### src/rtl/rca_pipe.sv
// rca_pipe: pipelined ripple-carry adder/subtractor; WIDTH bits rippled in STAGES registered segments.
// Optional signed-overflow port `ovf` is built only when RCA_PIPE_OVF_EN is defined.

module rca_pipe_chk #(
  parameter int WIDTH = 32
) (
  input logic             clk,
  input logic             reset,
  input logic             in_ready,
  input logic             out_valid,
  input logic             out_ready,
  input logic [WIDTH-1:0] sum,
  input logic             cout
);
  // A result refused by the consumer must stay put until it is taken.
  a_hold: assert property (@(posedge clk) disable iff (!reset)
    (out_valid && !out_ready) |=> (out_valid && $stable(sum) && $stable(cout)));

  a_ready: assert property (@(posedge clk) disable iff (!reset)
    in_ready == !(out_valid && !out_ready));
endmodule

module rca_pipe #(
  parameter int WIDTH  = 32,
  parameter int STAGES = 4
) (
  input  logic             clk,
  input  logic             reset,
  input  logic             in_valid,
  output logic             in_ready,
  input  logic [WIDTH-1:0] a,
  input  logic [WIDTH-1:0] b,
  input  logic             cin,
  input  logic             sub,
  output logic             out_valid,
  input  logic             out_ready,
  output logic [WIDTH-1:0] sum,
  output logic             cout
`ifdef RCA_PIPE_OVF_EN
  ,
  output logic             ovf
`endif
);
  localparam int SEG = WIDTH / STAGES;

  // Stage 0 is the input register; stage k+1 holds the result of rippling segment k.
  logic [STAGES:0]              v_r;
  logic [STAGES:0]              c_r;
  logic [STAGES:0][WIDTH-1:0]   s_r;
  logic [STAGES-1:0][WIDTH-1:0] x_r;
  logic [STAGES-1:0][WIDTH-1:0] y_r;
  logic [STAGES-1:0][WIDTH-1:0] s_nxt_s;
  logic [STAGES-1:0]            c_nxt_s;
  logic                         stall_s;
`ifdef RCA_PIPE_OVF_EN
  logic                         c_msb_s;
  logic                         ovf_r;
`endif

  function automatic logic [1:0] full_add(input logic x, input logic y, input logic c);
    return {(x & y) | ((x ^ y) & c), x ^ y ^ c};
  endfunction

  assign stall_s   = v_r[STAGES] && !out_ready;
  assign in_ready  = !stall_s;
  assign out_valid = v_r[STAGES];
  assign sum       = s_r[STAGES];
  assign cout      = c_r[STAGES];
`ifdef RCA_PIPE_OVF_EN
  assign ovf       = ovf_r;
`endif

  // Ripple each segment from the carry registered by the stage before it.
  always_comb begin
    logic [1:0] fa_v;
    logic       c_v;
    fa_v    = 2'b00;
    c_v     = 1'b0;
    s_nxt_s = '0;
    c_nxt_s = '0;
`ifdef RCA_PIPE_OVF_EN
    c_msb_s = 1'b0;
`endif
    for (int k = 0; k < STAGES; k++) begin
      s_nxt_s[k] = s_r[k];
      c_v        = c_r[k];
      for (int i = 0; i < SEG; i++) begin
`ifdef RCA_PIPE_OVF_EN
        c_msb_s = ((k == STAGES - 1) && (i == SEG - 1)) ? c_v : c_msb_s;
`endif
        fa_v                  = full_add(x_r[k][k*SEG+i], y_r[k][k*SEG+i], c_v);
        s_nxt_s[k][k*SEG+i]   = fa_v[0];
        c_v                   = fa_v[1];
      end
      c_nxt_s[k] = c_v;
    end
  end

  // Whole pipe advances together unless the output is stalled; the last stage only loads valid beats.
  always_ff @(posedge clk or negedge reset) begin
    if (!reset) begin
      v_r <= '0;
      c_r <= '0;
      s_r <= '0;
      x_r <= '0;
      y_r <= '0;
`ifdef RCA_PIPE_OVF_EN
      ovf_r <= 1'b0;
`endif
    end else if (!stall_s) begin
      v_r[0] <= in_valid;
      if (in_valid) begin
        x_r[0] <= a;
        y_r[0] <= b ^ {WIDTH{sub}};
        c_r[0] <= sub | cin;
      end
      for (int k = 1; k < STAGES; k++) begin
        v_r[k] <= v_r[k-1];
        x_r[k] <= x_r[k-1];
        y_r[k] <= y_r[k-1];
        s_r[k] <= s_nxt_s[k-1];
        c_r[k] <= c_nxt_s[k-1];
      end
      v_r[STAGES] <= v_r[STAGES-1];
      if (v_r[STAGES-1]) begin
        s_r[STAGES] <= s_nxt_s[STAGES-1];
        c_r[STAGES] <= c_nxt_s[STAGES-1];
`ifdef RCA_PIPE_OVF_EN
        ovf_r       <= c_msb_s ^ c_nxt_s[STAGES-1];
`endif
      end
    end
  end

  rca_pipe_chk #(.WIDTH(WIDTH)) u_chk (
    .clk       (clk),
    .reset     (reset),
    .in_ready  (in_ready),
    .out_valid (out_valid),
    .out_ready (out_ready),
    .sum       (sum),
    .cout      (cout)
  );
endmodule

### config.mk
export PLATFORM = asap7
export DESIGN_NAME = rca_pipe
export DESIGN_NICKNAME = d
export VERILOG_FILES = /design/src/rtl/rca_pipe.sv
export SDC_FILE = /design/constraint.sdc
export NUM_CORES = 1
export LEC_CHECK = 0
export ABC_AREA = 1
export BUFFER_PORTS_ARGS = -buffer_cell BUFx2_ASAP7_75t_R
export CAP_MARGIN = 30
export CORE_MARGIN = 1.5
export CORE_UTILIZATION = 40
export CORNER = TC
export CTS_BUF_LIST = BUFx8_ASAP7_75t_R
export DETAILED_ROUTE_END_ITERATION = 6
export HOLD_SLACK_MARGIN = 5.0
export PLACE_DENSITY = 0.57
export SLEW_MARGIN = 20
export SYNTH_ARGS = -nofsm -noshare
export SYNTH_HDL_FRONTEND = slang
export SYNTH_SLANG_ARGS = --single-unit
### constraint.sdc
# times in ps, capacitances in fF
create_clock -name clk -period 540 [get_ports clk]
set_input_delay 81 -clock clk [delete_from_list [all_inputs] [get_ports clk]]
set_output_delay 81 -clock clk [all_outputs]
set_load 2 [all_outputs]
### asap7_excerpts/config.mk
# From asap7/config.mk (excerpt)
# The design's config.mk overrides what is set with ?=.
export DONT_USE_CELLS          = *x1p*_ASAP7* *xp*_ASAP7*
export DONT_USE_CELLS          += SDF* ICG*
export IO_PLACER_H             ?= M4
export IO_PLACER_V             ?= M5
export MIN_ROUTING_LAYER       ?= M2
export MIN_CLK_ROUTING_LAYER   ?= M4
export MAX_ROUTING_LAYER       ?= M7
### asap7_excerpts/tech.lef
# From asap7/lef/asap7_tech_1x_201209.lef (excerpt)
LAYER M2
  TYPE ROUTING ;
  DIRECTION HORIZONTAL ;
  WIDTH 0.018 ;
  PITCH 0.045 0.036 ;
END M2
LAYER M3
  TYPE ROUTING ;
  DIRECTION VERTICAL ;
  PITCH 0.036 ;
  WIDTH 0.018 ;
END M3
LAYER M4
  TYPE ROUTING ;
  DIRECTION HORIZONTAL ;
  PITCH 0.048 ;
  WIDTH 0.024 ;
END M4
LAYER M5
  TYPE ROUTING ;
  DIRECTION VERTICAL ;
  PITCH 0.048 ;
  WIDTH 0.024 ;
END M5
LAYER M6
  TYPE ROUTING ;
  DIRECTION HORIZONTAL ;
  PITCH 0.064 ;
  WIDTH 0.032 ;
END M6
LAYER M7
  TYPE ROUTING ;
  DIRECTION VERTICAL ;
  PITCH 0.064 ;
  WIDTH 0.032 ;
  TYPE ROUTING ;
  DIRECTION VERTICAL ;
END M7
# From asap7/lef/asap7sc7p5t_28_R_1x_220121a.lef (excerpt)
SITE asap7sc7p5t
  CLASS CORE ;
  SIZE 0.054 BY 0.270 ;
END asap7sc7p5t
### asap7_excerpts/setRC.tcl
# From asap7/setRC.tcl (excerpt)
# Resistance in kohm and capacitance in fF, per um of wire. Final timing uses extracted values instead.
set_layer_rc -layer M2 -resistance 4.62311E-02 -capacitance 1.84542E-01
set_layer_rc -layer M3 -resistance 3.63251E-02 -capacitance 1.53955E-01
set_layer_rc -layer M4 -resistance 2.03083E-02 -capacitance 1.89434E-01
set_layer_rc -layer M5 -resistance 1.93005E-02 -capacitance 1.71593E-01
set_layer_rc -layer M6 -resistance 1.18619E-02 -capacitance 1.76146E-01
set_layer_rc -layer M7 -resistance 1.25311E-02 -capacitance 1.47030E-01
set_wire_rc -signal -resistance 3.23151E-02 -capacitance 1.73323E-01
set_wire_rc -clock -resistance 5.13971E-02 -capacitance 1.44549E-01
### asap7_excerpts/cells.lib
/* Parts of the Liberty data used for synthesis and timing (excerpt, values as in the source). It
   holds, for a selection of cell families, the type with the most total area after synthesis of run
   1. Some cells of the worst setup path after layout of run 1 are included. Some of that path's
   arcs have their delay table, with only the index points near the path's slews and loads. Of an
   arc's conditions, only those that set its delay on the path are kept. Units and nominal
   conditions, the same in each file, are given once. Everything else is left out. */
/* asap7/lib/NLDM/asap7sc7p5t_AO_RVT_TT_nldm_211120.lib.gz */
library (asap7sc7p5t_AO_RVT_TT_nldm_211120) {
  delay_model : table_lookup;
  capacitive_load_unit (1,ff);
  leakage_power_unit : "1pW";
  time_unit : "1ps";
  voltage_unit : "1V";
  nom_temperature : 25;
  nom_voltage : 0.7;
  operating_conditions (PVT_0P7V_25C) {
    process : 1;
    temperature : 25;
    voltage : 0.7;
  }
  lu_table_template (delay_template_7x7_x1) {
    variable_1 : input_net_transition;
    variable_2 : total_output_net_capacitance;
  }
  cell (AO21x1_ASAP7_75t_R) {
    area : 0.08748;
    pin (Y) {
      direction : output;
      function : "(A1 * A2) + (B)";
      max_capacitance : 46.08;
      timing () {
        related_pin : "B";
        timing_sense : positive_unate;
        timing_type : combinational;
        when : "(!A1 * A2)";
        cell_fall (delay_template_7x7_x1) {
          index_1 ("10, 20, 40, 80");
          index_2 ("0.72, 1.44");
          values ( \
            "22.0584, 25.1099", \
            "24.6174, 27.6486", \
            "28.9417, 32.0751", \
            "35.149, 38.4277" \
          );
        }
      }
    }
    pin (A1) {
      direction : input;
      capacitance : 0.556025;
    }
    pin (A2) {
      direction : input;
      capacitance : 0.57002;
    }
    pin (B) {
      direction : input;
      capacitance : 0.570737;
    }
  }
}
/* asap7/lib/NLDM/asap7sc7p5t_INVBUF_RVT_TT_nldm_220122.lib.gz */
library (asap7sc7p5t_INVBUF_RVT_TT_nldm_211120) {
  lu_table_template (delay_template_7x7_x1) {
    variable_1 : input_net_transition;
    variable_2 : total_output_net_capacitance;
  }
  cell (INVx1_ASAP7_75t_R) {
    area : 0.04374;
    leakage_power () {
      value : 51.1588;
    }
    pin (Y) {
      direction : output;
      function : "!A";
      max_capacitance : 46.08;
      timing () {
        related_pin : "A";
        timing_sense : negative_unate;
        timing_type : combinational;
        cell_fall (delay_template_7x7_x1) {
          index_1 ("5, 10, 20, 40");
          index_2 ("1.44, 2.88, 5.76");
          values ( \
            "8.39622, 13.0781, 22.4237", \
            "10.1596, 14.8368, 24.1492", \
            "13.3743, 18.4017, 27.697", \
            "17.8226, 24.5832, 35.049" \
          );
        }
      }
    }
    pin (A) {
      direction : input;
      capacitance : 0.619928;
    }
  }
}
/* asap7/lib/NLDM/asap7sc7p5t_OA_RVT_TT_nldm_211120.lib.gz */
library (asap7sc7p5t_OA_RVT_TT_nldm_211120) {
  lu_table_template (delay_template_7x7_x1) {
    variable_1 : input_net_transition;
    variable_2 : total_output_net_capacitance;
  }
  cell (OAI21x1_ASAP7_75t_R) {
    area : 0.11664;
    leakage_power () {
      value : 140.085;
    }
    pin (Y) {
      direction : output;
      function : "(!A1 * !A2) + (!B)";
      max_capacitance : 46.08;
      timing () {
        related_pin : "B";
        timing_sense : negative_unate;
        timing_type : combinational;
        when : "(!A1 * A2)";
        cell_rise (delay_template_7x7_x1) {
          index_1 ("10, 20, 40");
          index_2 ("0.72, 1.44, 2.88");
          values ( \
            "7.60253, 9.22537, 12.1412", \
            "10.0604, 12.2765, 15.8883", \
            "13.3827, 16.5399, 21.5145" \
          );
        }
      }
    }
    pin (A1) {
      direction : input;
      capacitance : 1.1124;
    }
    pin (A2) {
      direction : input;
      capacitance : 0.952497;
    }
    pin (B) {
      direction : input;
      capacitance : 1.25069;
    }
  }
}
/* asap7/lib/NLDM/asap7sc7p5t_SEQ_RVT_TT_nldm_220123.lib */
library (asap7sc7p5t_SEQ_RVT_TT_nldm_220123) {
  lu_table_template (delay_template_7x7) {
    variable_1 : input_net_transition;
    variable_2 : total_output_net_capacitance;
  }
  cell (DFFASRHQNx1_ASAP7_75t_R) {
    area : 0.37908;
    leakage_power () {
      value : 288.555;
    }
    pin (QN) {
      direction : output;
      function : "IQN";
      max_capacitance : 46.08;
      timing () {
        related_pin : "CLK";
        timing_sense : non_unate;
        timing_type : rising_edge;
        cell_rise (delay_template_7x7) {
          index_1 ("5, 10, 20");
          index_2 ("0.72, 1.44, 2.88");
          values ( \
            "51.286, 56.4726, 65.0016", \
            "53.0107, 58.1956, 66.7304", \
            "56.3661, 61.5683, 70.0939" \
          );
        }
      }
    }
    pin (CLK) {
      direction : input;
      capacitance : 0.462899;
    }
    pin (D) {
      direction : input;
      capacitance : 0.561679;
    }
    pin (RESETN) {
      direction : input;
      capacitance : 0.73979;
    }
    pin (SETN) {
      direction : input;
      capacitance : 1.07945;
    }
    ff (IQN,IQNN) {
      clear : "!SETN";
      clocked_on : "CLK";
      next_state : "!D";
      preset : "!RESETN";
    }
  }
}
/* asap7/lib/NLDM/asap7sc7p5t_SIMPLE_RVT_TT_nldm_211120.lib.gz */
library (asap7sc7p5t_SIMPLE_RVT_TT_nldm_211120) {
  lu_table_template (delay_template_7x7_x1) {
    variable_1 : input_net_transition;
    variable_2 : total_output_net_capacitance;
  }
  cell (FAx1_ASAP7_75t_R) {
    area : 0.20412;
    pin (CON) {
      direction : output;
      function : "(!A * !B) + (!A * !CI) + (!B * !CI)";
      max_capacitance : 46.08;
      timing () {
        related_pin : "B";
        timing_sense : negative_unate;
        timing_type : combinational;
        when : "(!A * CI)";
        cell_rise (delay_template_7x7_x1) {
          index_1 ("20, 40");
          index_2 ("0.72, 1.44, 2.88");
          values ( \
            "25.1712, 31.0582, 42.4856", \
            "31.3969, 37.3889, 48.8179" \
          );
        }
      }
    }
    pin (SN) {
      direction : output;
      function : "(A * B * !CI) + (A * !B * CI) + (!A * B * CI) + (!A * !B * !CI)";
      max_capacitance : 46.08;
    }
    pin (A) {
      direction : input;
      capacitance : 1.82696;
    }
    pin (B) {
      direction : input;
      capacitance : 1.99671;
    }
    pin (CI) {
      direction : input;
      capacitance : 1.49446;
    }
  }
}
After elaboration in Yosys (flattened, before gate mapping)
Cells that the tools add are included.
{"block": "classes", "n_reduce_logical": 5, "n_bitwise": 163}
{"cell": "1-bit AND", "n": 64}
{"cell": "1-bit bitwise XOR", "n": 64}
{"cell": "1-bit bitwise OR", "n": 33}
{"cell": "32-bit bitwise XOR", "n": 1}
{"cell": "2-bit AND reduction", "n": 2}
{"cell": "1-bit logical NOT", "n": 2}
{"cell": "1-bit logical AND", "n": 1}
{"cell": "1-bit NOT", "n": 1}
{"block": "word_totals", "output_inout_bits": 35, "in_bits": 70, "register_bits": 346}

Depth between registers and ports, before layout
Gate-level depths: netlist of run 1.
{"block": "depth", "depth_word": 17, "ltp_mapped": 18, "ltp_nobuf": 18}

Least setup slack after synthesis of run 1
Ideal clock, no wire load.
{"block": "synth_timing", "kind": "register to register", "start": "register x_r[80] (netlist bit)", "end": "register s_r, in the netlist s_nxt_s[119]", "t_arrival_ps": 419.0, "period_less_slack_ps": 446.8, "slack_ps": 93.2, "stages_incl_launch_ff": 19, "path_cell_list": "DFFASRHQNx1 INVx1 FAx1 INVx1 FAx1 INVx1 FAx1 INVx1 FAx1 INVx1 FAx1 INVx1 FAx1 INVx1 FAx1 INVx1 FAx1 AO21x1 OAI21x1"}
{"block": "synth_between", "elab_chain_cells": 16, "elab_cells_between_ends": 17, "cone_classes": "bitwise (17)"}
{"item": "start: declaration", "line": "50", "text": "logic [STAGES-1:0][WIDTH-1:0] x_r;"}
{"item": "start signal: indexed assignment", "line": "119", "text": "x_r[k] <= x_r[k-1];"}
{"item": "1-bit bitwise XOR", "line": "61", "text": "return {(x & y) | ((x ^ y) & c), x ^ y ^ c};"}
{"item": "1-bit AND", "line": "61"}
{"item": "1-bit bitwise OR *", "line": "61"}
{"item": "1-bit AND *", "line": "61"}
{"item": "1-bit bitwise OR *", "line": "61"}
{"item": "1-bit AND *", "line": "61"}
{"item": "1-bit bitwise OR *", "line": "61"}
{"item": "1-bit AND *", "line": "61"}
{"item": "1-bit bitwise OR *", "line": "61"}
{"item": "1-bit AND *", "line": "61"}
{"item": "1-bit bitwise OR *", "line": "61"}
{"item": "1-bit AND *", "line": "61"}
{"item": "1-bit bitwise OR *", "line": "61"}
{"item": "1-bit AND *", "line": "61"}
{"item": "1-bit bitwise OR *", "line": "61"}
{"item": "1-bit bitwise XOR *", "line": "61"}
{"item": "end signal: indexed assignment", "line": "121", "text": "s_r[k] <= s_nxt_s[k-1];"}
{"item": "end signal: indexed assignment", "line": "126", "text": "s_r[STAGES] <= s_nxt_s[STAGES-1];"}
{"item": "end: declaration", "line": "49", "text": "logic [STAGES:0][WIDTH-1:0] s_r;"}
Mark *: on every way between the ends. The rest lies on a longest branch, timed or not.
A chain may end at the register's enable or synchronous reset.

Final worst setup path of run 1
Ends and elaborated chain as after synthesis.

Cells and area after synthesis of run 1, for the excerpt's cell types
{"cell": "DFFASRHQNx1", "n": 250, "area_um2": 94.770}
{"cell": "OAI21x1", "n": 313, "area_um2": 36.508}
{"cell": "INVx1", "n": 220, "area_um2": 9.623}
{"cell": "FAx1", "n": 32, "area_um2": 6.532}
{"cell": "AO21x1", "n": 58, "area_um2": 5.074}
{"cell": "types not in the excerpt (11)", "n": 240, "area_um2": 23.853}
{"cell": "all cells", "n": 1113, "area_um2": 176.360}

Worst setup path after layout of run 1, arc by arc
With extracted wires. A load is pins plus wire; the timer also models wire resistance, so a delay can differ from the table's value at that load.
{"block": "layout_path_start", "kind": "register to register", "launch_clk_at_ps": 85.3}
{"cell": "DFFASRHQNx1", "pins": "CLK -> QN", "edges": "rise -> rise", "input_wire_delay_ps": 0.0, "input_slew_ps": 16.2, "fanout": 1, "output_load_fF": 0.63, "arc_delay_ps": 54.5}
{"cell": "INVx1", "pins": "A -> Y", "edges": "rise -> fall", "input_wire_delay_ps": 0.0, "input_slew_ps": 17.7, "fanout": 2, "output_load_fF": 3.47, "arc_delay_ps": 19.4}
{"cell": "FAx1", "pins": "B -> CON", "edges": "fall -> rise", "input_wire_delay_ps": 0.2, "input_slew_ps": 27.5, "fanout": 1, "output_load_fF": 0.66, "arc_delay_ps": 27.0}
{"cell": "INVx1", "pins": "A -> Y", "edges": "rise -> fall", "input_wire_delay_ps": 0.0, "input_slew_ps": 34.9, "fanout": 1, "output_load_fF": 1.61, "arc_delay_ps": 17.4}
{"cell": "FAx1", "pins": "CI -> CON", "edges": "fall -> rise", "input_wire_delay_ps": 0.1, "input_slew_ps": 19.5, "fanout": 1, "output_load_fF": 0.67, "arc_delay_ps": 22.5}
{"cell": "INVx1", "pins": "A -> Y", "edges": "rise -> fall", "input_wire_delay_ps": 0.0, "input_slew_ps": 34.5, "fanout": 1, "output_load_fF": 1.56, "arc_delay_ps": 17.1}
{"cell": "FAx1", "pins": "CI -> CON", "edges": "fall -> rise", "input_wire_delay_ps": 0.1, "input_slew_ps": 19.0, "fanout": 1, "output_load_fF": 0.65, "arc_delay_ps": 22.2}
{"cell": "INVx1", "pins": "A -> Y", "edges": "rise -> fall", "input_wire_delay_ps": 0.0, "input_slew_ps": 34.4, "fanout": 1, "output_load_fF": 1.58, "arc_delay_ps": 17.1}
{"cell": "FAx1", "pins": "CI -> CON", "edges": "fall -> rise", "input_wire_delay_ps": 0.1, "input_slew_ps": 19.1, "fanout": 1, "output_load_fF": 0.66, "arc_delay_ps": 22.3}
{"cell": "INVx1", "pins": "A -> Y", "edges": "rise -> fall", "input_wire_delay_ps": 0.0, "input_slew_ps": 34.4, "fanout": 1, "output_load_fF": 1.53, "arc_delay_ps": 16.9}
{"cell": "FAx1", "pins": "CI -> CON", "edges": "fall -> rise", "input_wire_delay_ps": 0.1, "input_slew_ps": 18.7, "fanout": 1, "output_load_fF": 0.70, "arc_delay_ps": 22.6}
{"cell": "INVx1", "pins": "A -> Y", "edges": "rise -> fall", "input_wire_delay_ps": 0.0, "input_slew_ps": 35.0, "fanout": 1, "output_load_fF": 1.52, "arc_delay_ps": 17.0}
{"cell": "FAx1", "pins": "CI -> CON", "edges": "fall -> rise", "input_wire_delay_ps": 0.1, "input_slew_ps": 18.8, "fanout": 1, "output_load_fF": 0.65, "arc_delay_ps": 22.1}
{"cell": "INVx1", "pins": "A -> Y", "edges": "rise -> fall", "input_wire_delay_ps": 0.0, "input_slew_ps": 34.3, "fanout": 1, "output_load_fF": 1.59, "arc_delay_ps": 17.1}
{"cell": "FAx1", "pins": "CI -> CON", "edges": "fall -> rise", "input_wire_delay_ps": 0.1, "input_slew_ps": 19.1, "fanout": 1, "output_load_fF": 0.69, "arc_delay_ps": 22.6}
{"cell": "INVx1", "pins": "A -> Y", "edges": "rise -> fall", "input_wire_delay_ps": 0.0, "input_slew_ps": 34.8, "fanout": 1, "output_load_fF": 1.58, "arc_delay_ps": 17.3}
{"cell": "FAx1", "pins": "CI -> CON", "edges": "fall -> rise", "input_wire_delay_ps": 0.1, "input_slew_ps": 19.2, "fanout": 1, "output_load_fF": 1.31, "arc_delay_ps": 27.6}
{"cell": "FAx1", "pins": "CON -> SN", "edges": "rise -> fall", "input_wire_delay_ps": 0.0, "input_slew_ps": 43.3, "fanout": 1, "output_load_fF": 0.62, "arc_delay_ps": 18.0}
{"cell": "AO21x1", "pins": "B -> Y", "edges": "fall -> fall", "input_wire_delay_ps": 0.0, "input_slew_ps": 26.1, "fanout": 1, "output_load_fF": 1.27, "arc_delay_ps": 28.3}
{"cell": "OAI21x1", "pins": "B -> Y", "edges": "fall -> rise", "input_wire_delay_ps": 0.0, "input_slew_ps": 15.9, "fanout": 1, "output_load_fF": 0.73, "arc_delay_ps": 9.1}
{"block": "layout_capture", "t_arrival_ps": 524.8, "required_ps": 600.5, "slack_ps": 75.8}

==> run metrics, run 1 <==
most frequent cell after synthesis OAI21x1; Setup Viol. Count Final 0; clk_skew 6.07 ps; clock tree buffer depth 3; Core ar. 436 um2; layout overhead on the synthesized area 15.7%; DIE HEIGHT 24.0 um; post-synthesis cell type count 16; RSZ-0062 raised after global routing false; diodes inserted 0; Tightest Hold Check Type in -> reg; routed wire length 3.03 mm; clk slew on worst S/H paths 16 ps; top cells by area, synth DFFASRHQNx1 (54%), OAI21x1 (21%), INVx1 (5.5%); worst slew pin tran 220 ps; CP Data Required Time 601 ps; CP Capture Type flip-flop; max-slew violations 0; Peak VDD IR 3.59 mV; syn_area_per_cell 0.158 um2; Syn Inst Count 1,113; largest net degree at the start of global routing 160; clk root buf BUFx8; fin nets 1,541; Max-Cap Viols 0; # port buffers 104; Num CTS Buffers 30; crit path DAT 525 ps; CTS H-tree depth 1; first-pass GRT wire length 5.03 mm; Chip Width 24.0 um; total congestion overflow 0; Fin. Hold Viols 0; pre-CTS setup slack 75.7 ps; Die Footprint 576 um2; setup bufs post-CTS 0; status finished, final reports clean; total negative slack 0 ps; FF+latch count, synth 250; Pleak 0.116 uW; Fmax achieved 2150 MHz; GP Congestion 0.519; # clock sinks 250; most common library cells after synthesis OAI21x1 (313), DFFASRHQNx1 (250), INVx1 (220), NAND2x1 (59), AO21x1 (58); Initial DRC Count 159; Final HPWL DP 2.02 mm; Slew headroom 0.311; Netlist Area Pre-Place 176 um2; Routed WL per cell 1.88 um; Design Power 2530 uW; Clock Latency Late Sink 86 ps; Crit Path Max Fanout 2; row cnt 77; number of nets still failing antenna checks after routing 0; FFs w/ async S/R, synth 1.00; Global Route Usage Sum 0.0646; Yosys top cell area share 0.537; via count 10,100; vias in the first global route 9,263; PwrDens 12,400 mW/mm2; post-cts resize count 0; Ports 105; cts hold-fix bufs 1; DRC 0; fin crit period 464 ps; Top FF cell, synth DFFASRHQNx1; via/cell ratio 6.28; Synth area leader DFFASRHQNx1; CTS tree done; Synth Warn # 1; drt first pass iters 4; Setup crit start kind flip-flop; initial core utilization 0.405; setup slack after layout 75.8 ps; WS Path Type reg -> reg; share of cells above drive strength 1 0.136; Tcrit/Tclk final 0.860; sequential element share of the synthesized area 0.537
## cell usage in the layout, fill, tap and decap left out
cell	n
BUFx8	40
BUFx3	6
AO21x2	1
XNOR2x2	32
AOI21x1	35
NOR2x1	36
BUFx6f	2
INVx3	3
INVx2	3
BUFx2	104
AO21x1	57
OAI21x1	313
NOR2x2	1
NAND2x1	59
BUFx10	3
FAx1	32
BUFx24	4
DFFASRHQNx1	250
INVx1	228
TIEHIx1	250
## critical path, cell delays in order (launching register included)
cell         delay, ps
DFFASRHQNx1         54
INVx1               19
FAx1                27
INVx1               17
FAx1                23
INVx1               17
FAx1                22
INVx1               17
FAx1                22
INVx1               17
FAx1                23
INVx1               17
FAx1                22
INVx1               17
FAx1                23
INVx1               17
FAx1                46
AO21x1              28
OAI21x1              9
## path summary, 6_finish.rpt
path	slack (ps)	startpoint	to	cells past startpoint
max in group asynchronous	352	reset	y_r[85]	4
min reg2reg	53	y_r[12]	y_r[44]	1
min	13	a[20]	x_r[20]	3
max reg2reg	76	x_r[80]	s_nxt_s[119]	18
max	76	x_r[80]	s_nxt_s[119]	18
min in group asynchronous	14	reset	sum[7]	2
## power by group
| part | leakage (uW) | total (uW) | internal (uW) | switching (uW) |
|---|---|---|---|---|
| Combinational | 0.0629 | 1060 | 401 | 663 |
| Clock | 0.00972 | 437 | 247 | 190 |
| Sequential | 0.0431 | 1030 | 880 | 150 |
| Total | 0.116 | 2530 | 1530 | 1000 |
## sequential cells by signal, indices dropped and copies added, names as in the netlist
signal and cells:
c_r 5, s_nxt_s 48, sum 32, v_r 5, x_r 80, y_r 80
## kinds of logic (layout without fill, tap and decap cells)
group,Yosys count,after routing,synth area share
and+or+nand+nor,96,96,0.0479
xor gates and xnor gates,32,32,0.0291
other,1,250,0.000248
AOI/OAI and AO/OA,406,406,0.259
DFF,250,250,0.537
adders and majority gates,32,32,0.0370
buffers and inverters,296,393,0.0894
## metal layers
metal	wire, um	vias to the layer above	GRT usage	part of all wire
M7	0	-	0	0
M6	0	0	0	0
M5	96	0	0.0153	0.032
M4	211	93	0.0165	0.070
M3	1350	376	0.115	0.44
M2	1380	5862	0.173	0.45
M1	-	3805	-	-
## cell type report
| type | instances | area [um2] |
|---|---|---|
| fill | 2317 | 231 |
| sequential | 250 | 94.8 |
| multi-input combinational | 566 | 65.8 |
| timing repair buffer | 120 | 10.9 |
| tie | 250 | 10.9 |
| inverter | 221 | 9.75 |
| clock buffer | 39 | 6.82 |
| tap | 154 | 4.49 |
| clock inverter | 13 | 0.612 |
## per-stage QoR
step	area [um2]	hold WS, ps	instances	utilization
after floorplan	187	54.7	1362	-
after global placement	195	55.8	1556	0.447
after detailed placement	195	56.0	1556	0.447
after CTS	202	8.53	1609	0.465
after global routing	204	6.51	1613	0.469
final	204	13.1	1613	0.469
Note: power is estimated with default switching activity, not from simulation.
==> run 2, diff against run 1 <==
Settings changed: ABC_AREA 1 to unset, SYNTH_HIERARCHICAL set to 1, SYNTH_MINIMUM_KEEP_SIZE set to 0.
==> run metrics, run 2 <==
status finished, final reports clean; via/cell ratio 6.18; FFs w/ async S/R, synth 1.00; Ports 105; RSZ-0062 raised after global routing false; total congestion overflow 0; DIE HEIGHT 23.4 um; via count 9,352; clk slew on worst S/H paths 15 ps; most frequent cell after synthesis DFFASRHQNx1; fin cells 1,513; number of nets still failing antenna checks after routing 0; Slew headroom 0.339; CP Capture Point s_nxt_s[79]; Num CTS Buffers 29; Chip Width 23.4 um; largest net degree at the start of global routing 121; FF+latch count, synth 250; max-slew violations 0; multi-input gate area in the final layout 61.3 um2; WS Path Type reg -> reg; Peak VDD IR 2.91 mV; Worst R2R Path Depth 17; initial core utilization 0.405; drt first pass iters 4; post-synthesis cell type count 19; syn_area_per_cell 0.165 um2; PwrDens 11,900 mW/mm2; Max-Cap Viols 0; CTS H-tree depth 1; clk_skew 4.69 ps; fin crit period 447 ps; first-pass GRT wire length 4.76 mm; Synth Warn # 32; top cells by area, synth DFFASRHQNx1 (57%), AOI21x1 (9.2%), OA21x2 (7.2%); Clock Latency Late Sink 84 ps; DP Area 186 um2; Fin. Hold Viols 0; clk root buf BUFx8; Core ar. 412 um2; routed wire length 2.94 mm; layout overhead on the synthesized area 15.8%; crit path DAT 509 ps; CP Capture Type flip-flop; # clock sinks 250; Initial DRC Count 301; setup bufs post-CTS 0; Fmax achieved 2240 MHz; Cells after DPL 1,466; sequential element share of the synthesized area 0.568; Synth area leader DFFASRHQNx1; Crit. Startpoint x_r[40]; Tightest Hold Check Type in -> async; Top FF cell, synth DFFASRHQNx1; Global Route Usage Sum 0.0653; total negative slack 0 ps; row cnt 75; Hold WS 15.7 ps; Syn Inst Count 1,009; diodes inserted 0; Final HPWL DP 2.05 mm; CP Data Required Time 602 ps; most frequent cells in the layout DFFASRHQNx1 (250), TIEHIx1 (250), INVx1 (141); reg2reg setup slack 93 ps; Pleak 0.119 uW; Util after Layout 0.469; most common library cells after synthesis DFFASRHQNx1 (250), AOI21x1 (132), INVx1 (130), OA21x2 (118), AND2x2 (107); Routed WL per cell 1.95 um; vias in the first global route 8,502; post-layout instance area 193 um2; GP Congestion 0.553; Die Footprint 548 um2; Tcrit/Tclk final 0.828; post-cts resize count 0; register area 94.8 um2; share of cells above drive strength 1 0.304; RR Startpoint x_r[40]; worst reg2reg endpoint s_nxt_s[79]; Yosys top cell area share 0.568; worst slew pin tran 212 ps; Setup crit start kind flip-flop; DRC 0; Filler cells 2,111; Crit Path Max Fanout 2; CTS tree done; # port buffers 104; Setup Viol. Count Final 0; fin nets 1,451; clock tree buffer depth 3; Netlist Area Pre-Place 167 um2
[run 2: cell count changes after synthesis, sizes merged, moves of 14 or more]
cell	previous run	this run
INV	221	131
AND2	0	107
NAND2	59	84
OAI21	313	2
XNOR2	32	8
AOI21	35	132
OA21	0	118
BUF	75	61
XOR2	0	24
AO21	58	32
[run 2: worst min path at each step]
stage / start / cells after the start / slack, ps / to
after global placement: y_r[59] / 1 / 56 / y_r[91]
after CTS: a[21] / 2 / 12 / x_r[21]
after floorplan: s_nxt_s[96] / 1 / 55 / sum[0]
final: reset / 2 / 16 / y_r[26]
after detailed placement: v_r[2] / 1 / 57 / v_r[3]
after global routing: a[25] / 2 / 9 / x_r[25]
[run 2: final cells by class]
class	count	share of cell area
tie	250	0.0566
timing repair buffer	121	0.0501
clock buffer	33	0.0299
tap	150	0.0226
multi-input combinational	566	0.317
inverter	131	0.0302
sequential	250	0.491
clock inverter	12	0.00287
[run 2: cells by family (layout without fill, tap and decap cells)]
logic type      after synthesis  in the layout  synth area share
compound gates              284            284             0.183
xor+xnor                     32             32            0.0308
flops                       250            250             0.568
fa+ha+maj                    32             32            0.0392
buf+inv                     192            297            0.0642
simple gates                218            218             0.115
other cells                   1            250          0.000262
[run 2: timing repair]
| item | in CTS | in global routing |
|---|---|---|
| endpoints found under the setup margin | 0 | 0 |
| hold endpoints to repair | 4 | 0 |
| hold buffers | 1 | 0 |
[run 2: critical path, stage by stage, from the launching register on]
cell and delay [ps]:
DFFASRHQNx1 55, INVx1 18, FAx1 26, INVx1 17, FAx1 22, INVx1 17, FAx1 23, INVx1 18
FAx1 24, INVx1 18, FAx1 23, INVx1 17, FAx1 23, INVx1 17, FAx1 22, INVx1 17
FAx1 52, AOI21x1 16
[run 2: power breakdown]
group / internal [uW] / leakage [uW] / switching (uW)
clock network: 210 / 0.00824 / 183
logic: 397 / 0.0643 / 477
registers: 884 / 0.0467 / 143
[run 2: per-layer routing]
layer  vias up  global-route usage  routed length, um
M1        3499                   -                  -
M2        5378               0.178               1360
M3         402               0.107               1220
M4          73              0.0261                286
M5           0              0.0147                 79
M6           0                   0                  0
M7           -                   0                  0
[run 2: stage by stage]
stage / setup WS, ps / power [uW]
after CTS: 85.3 / 2310
after global placement: 95.8 / 1920
after global routing: 65.3 / 2400
after detailed placement: 87.6 / 1920
final: 92.9 / 2290
after floorplan: 114 / 1780
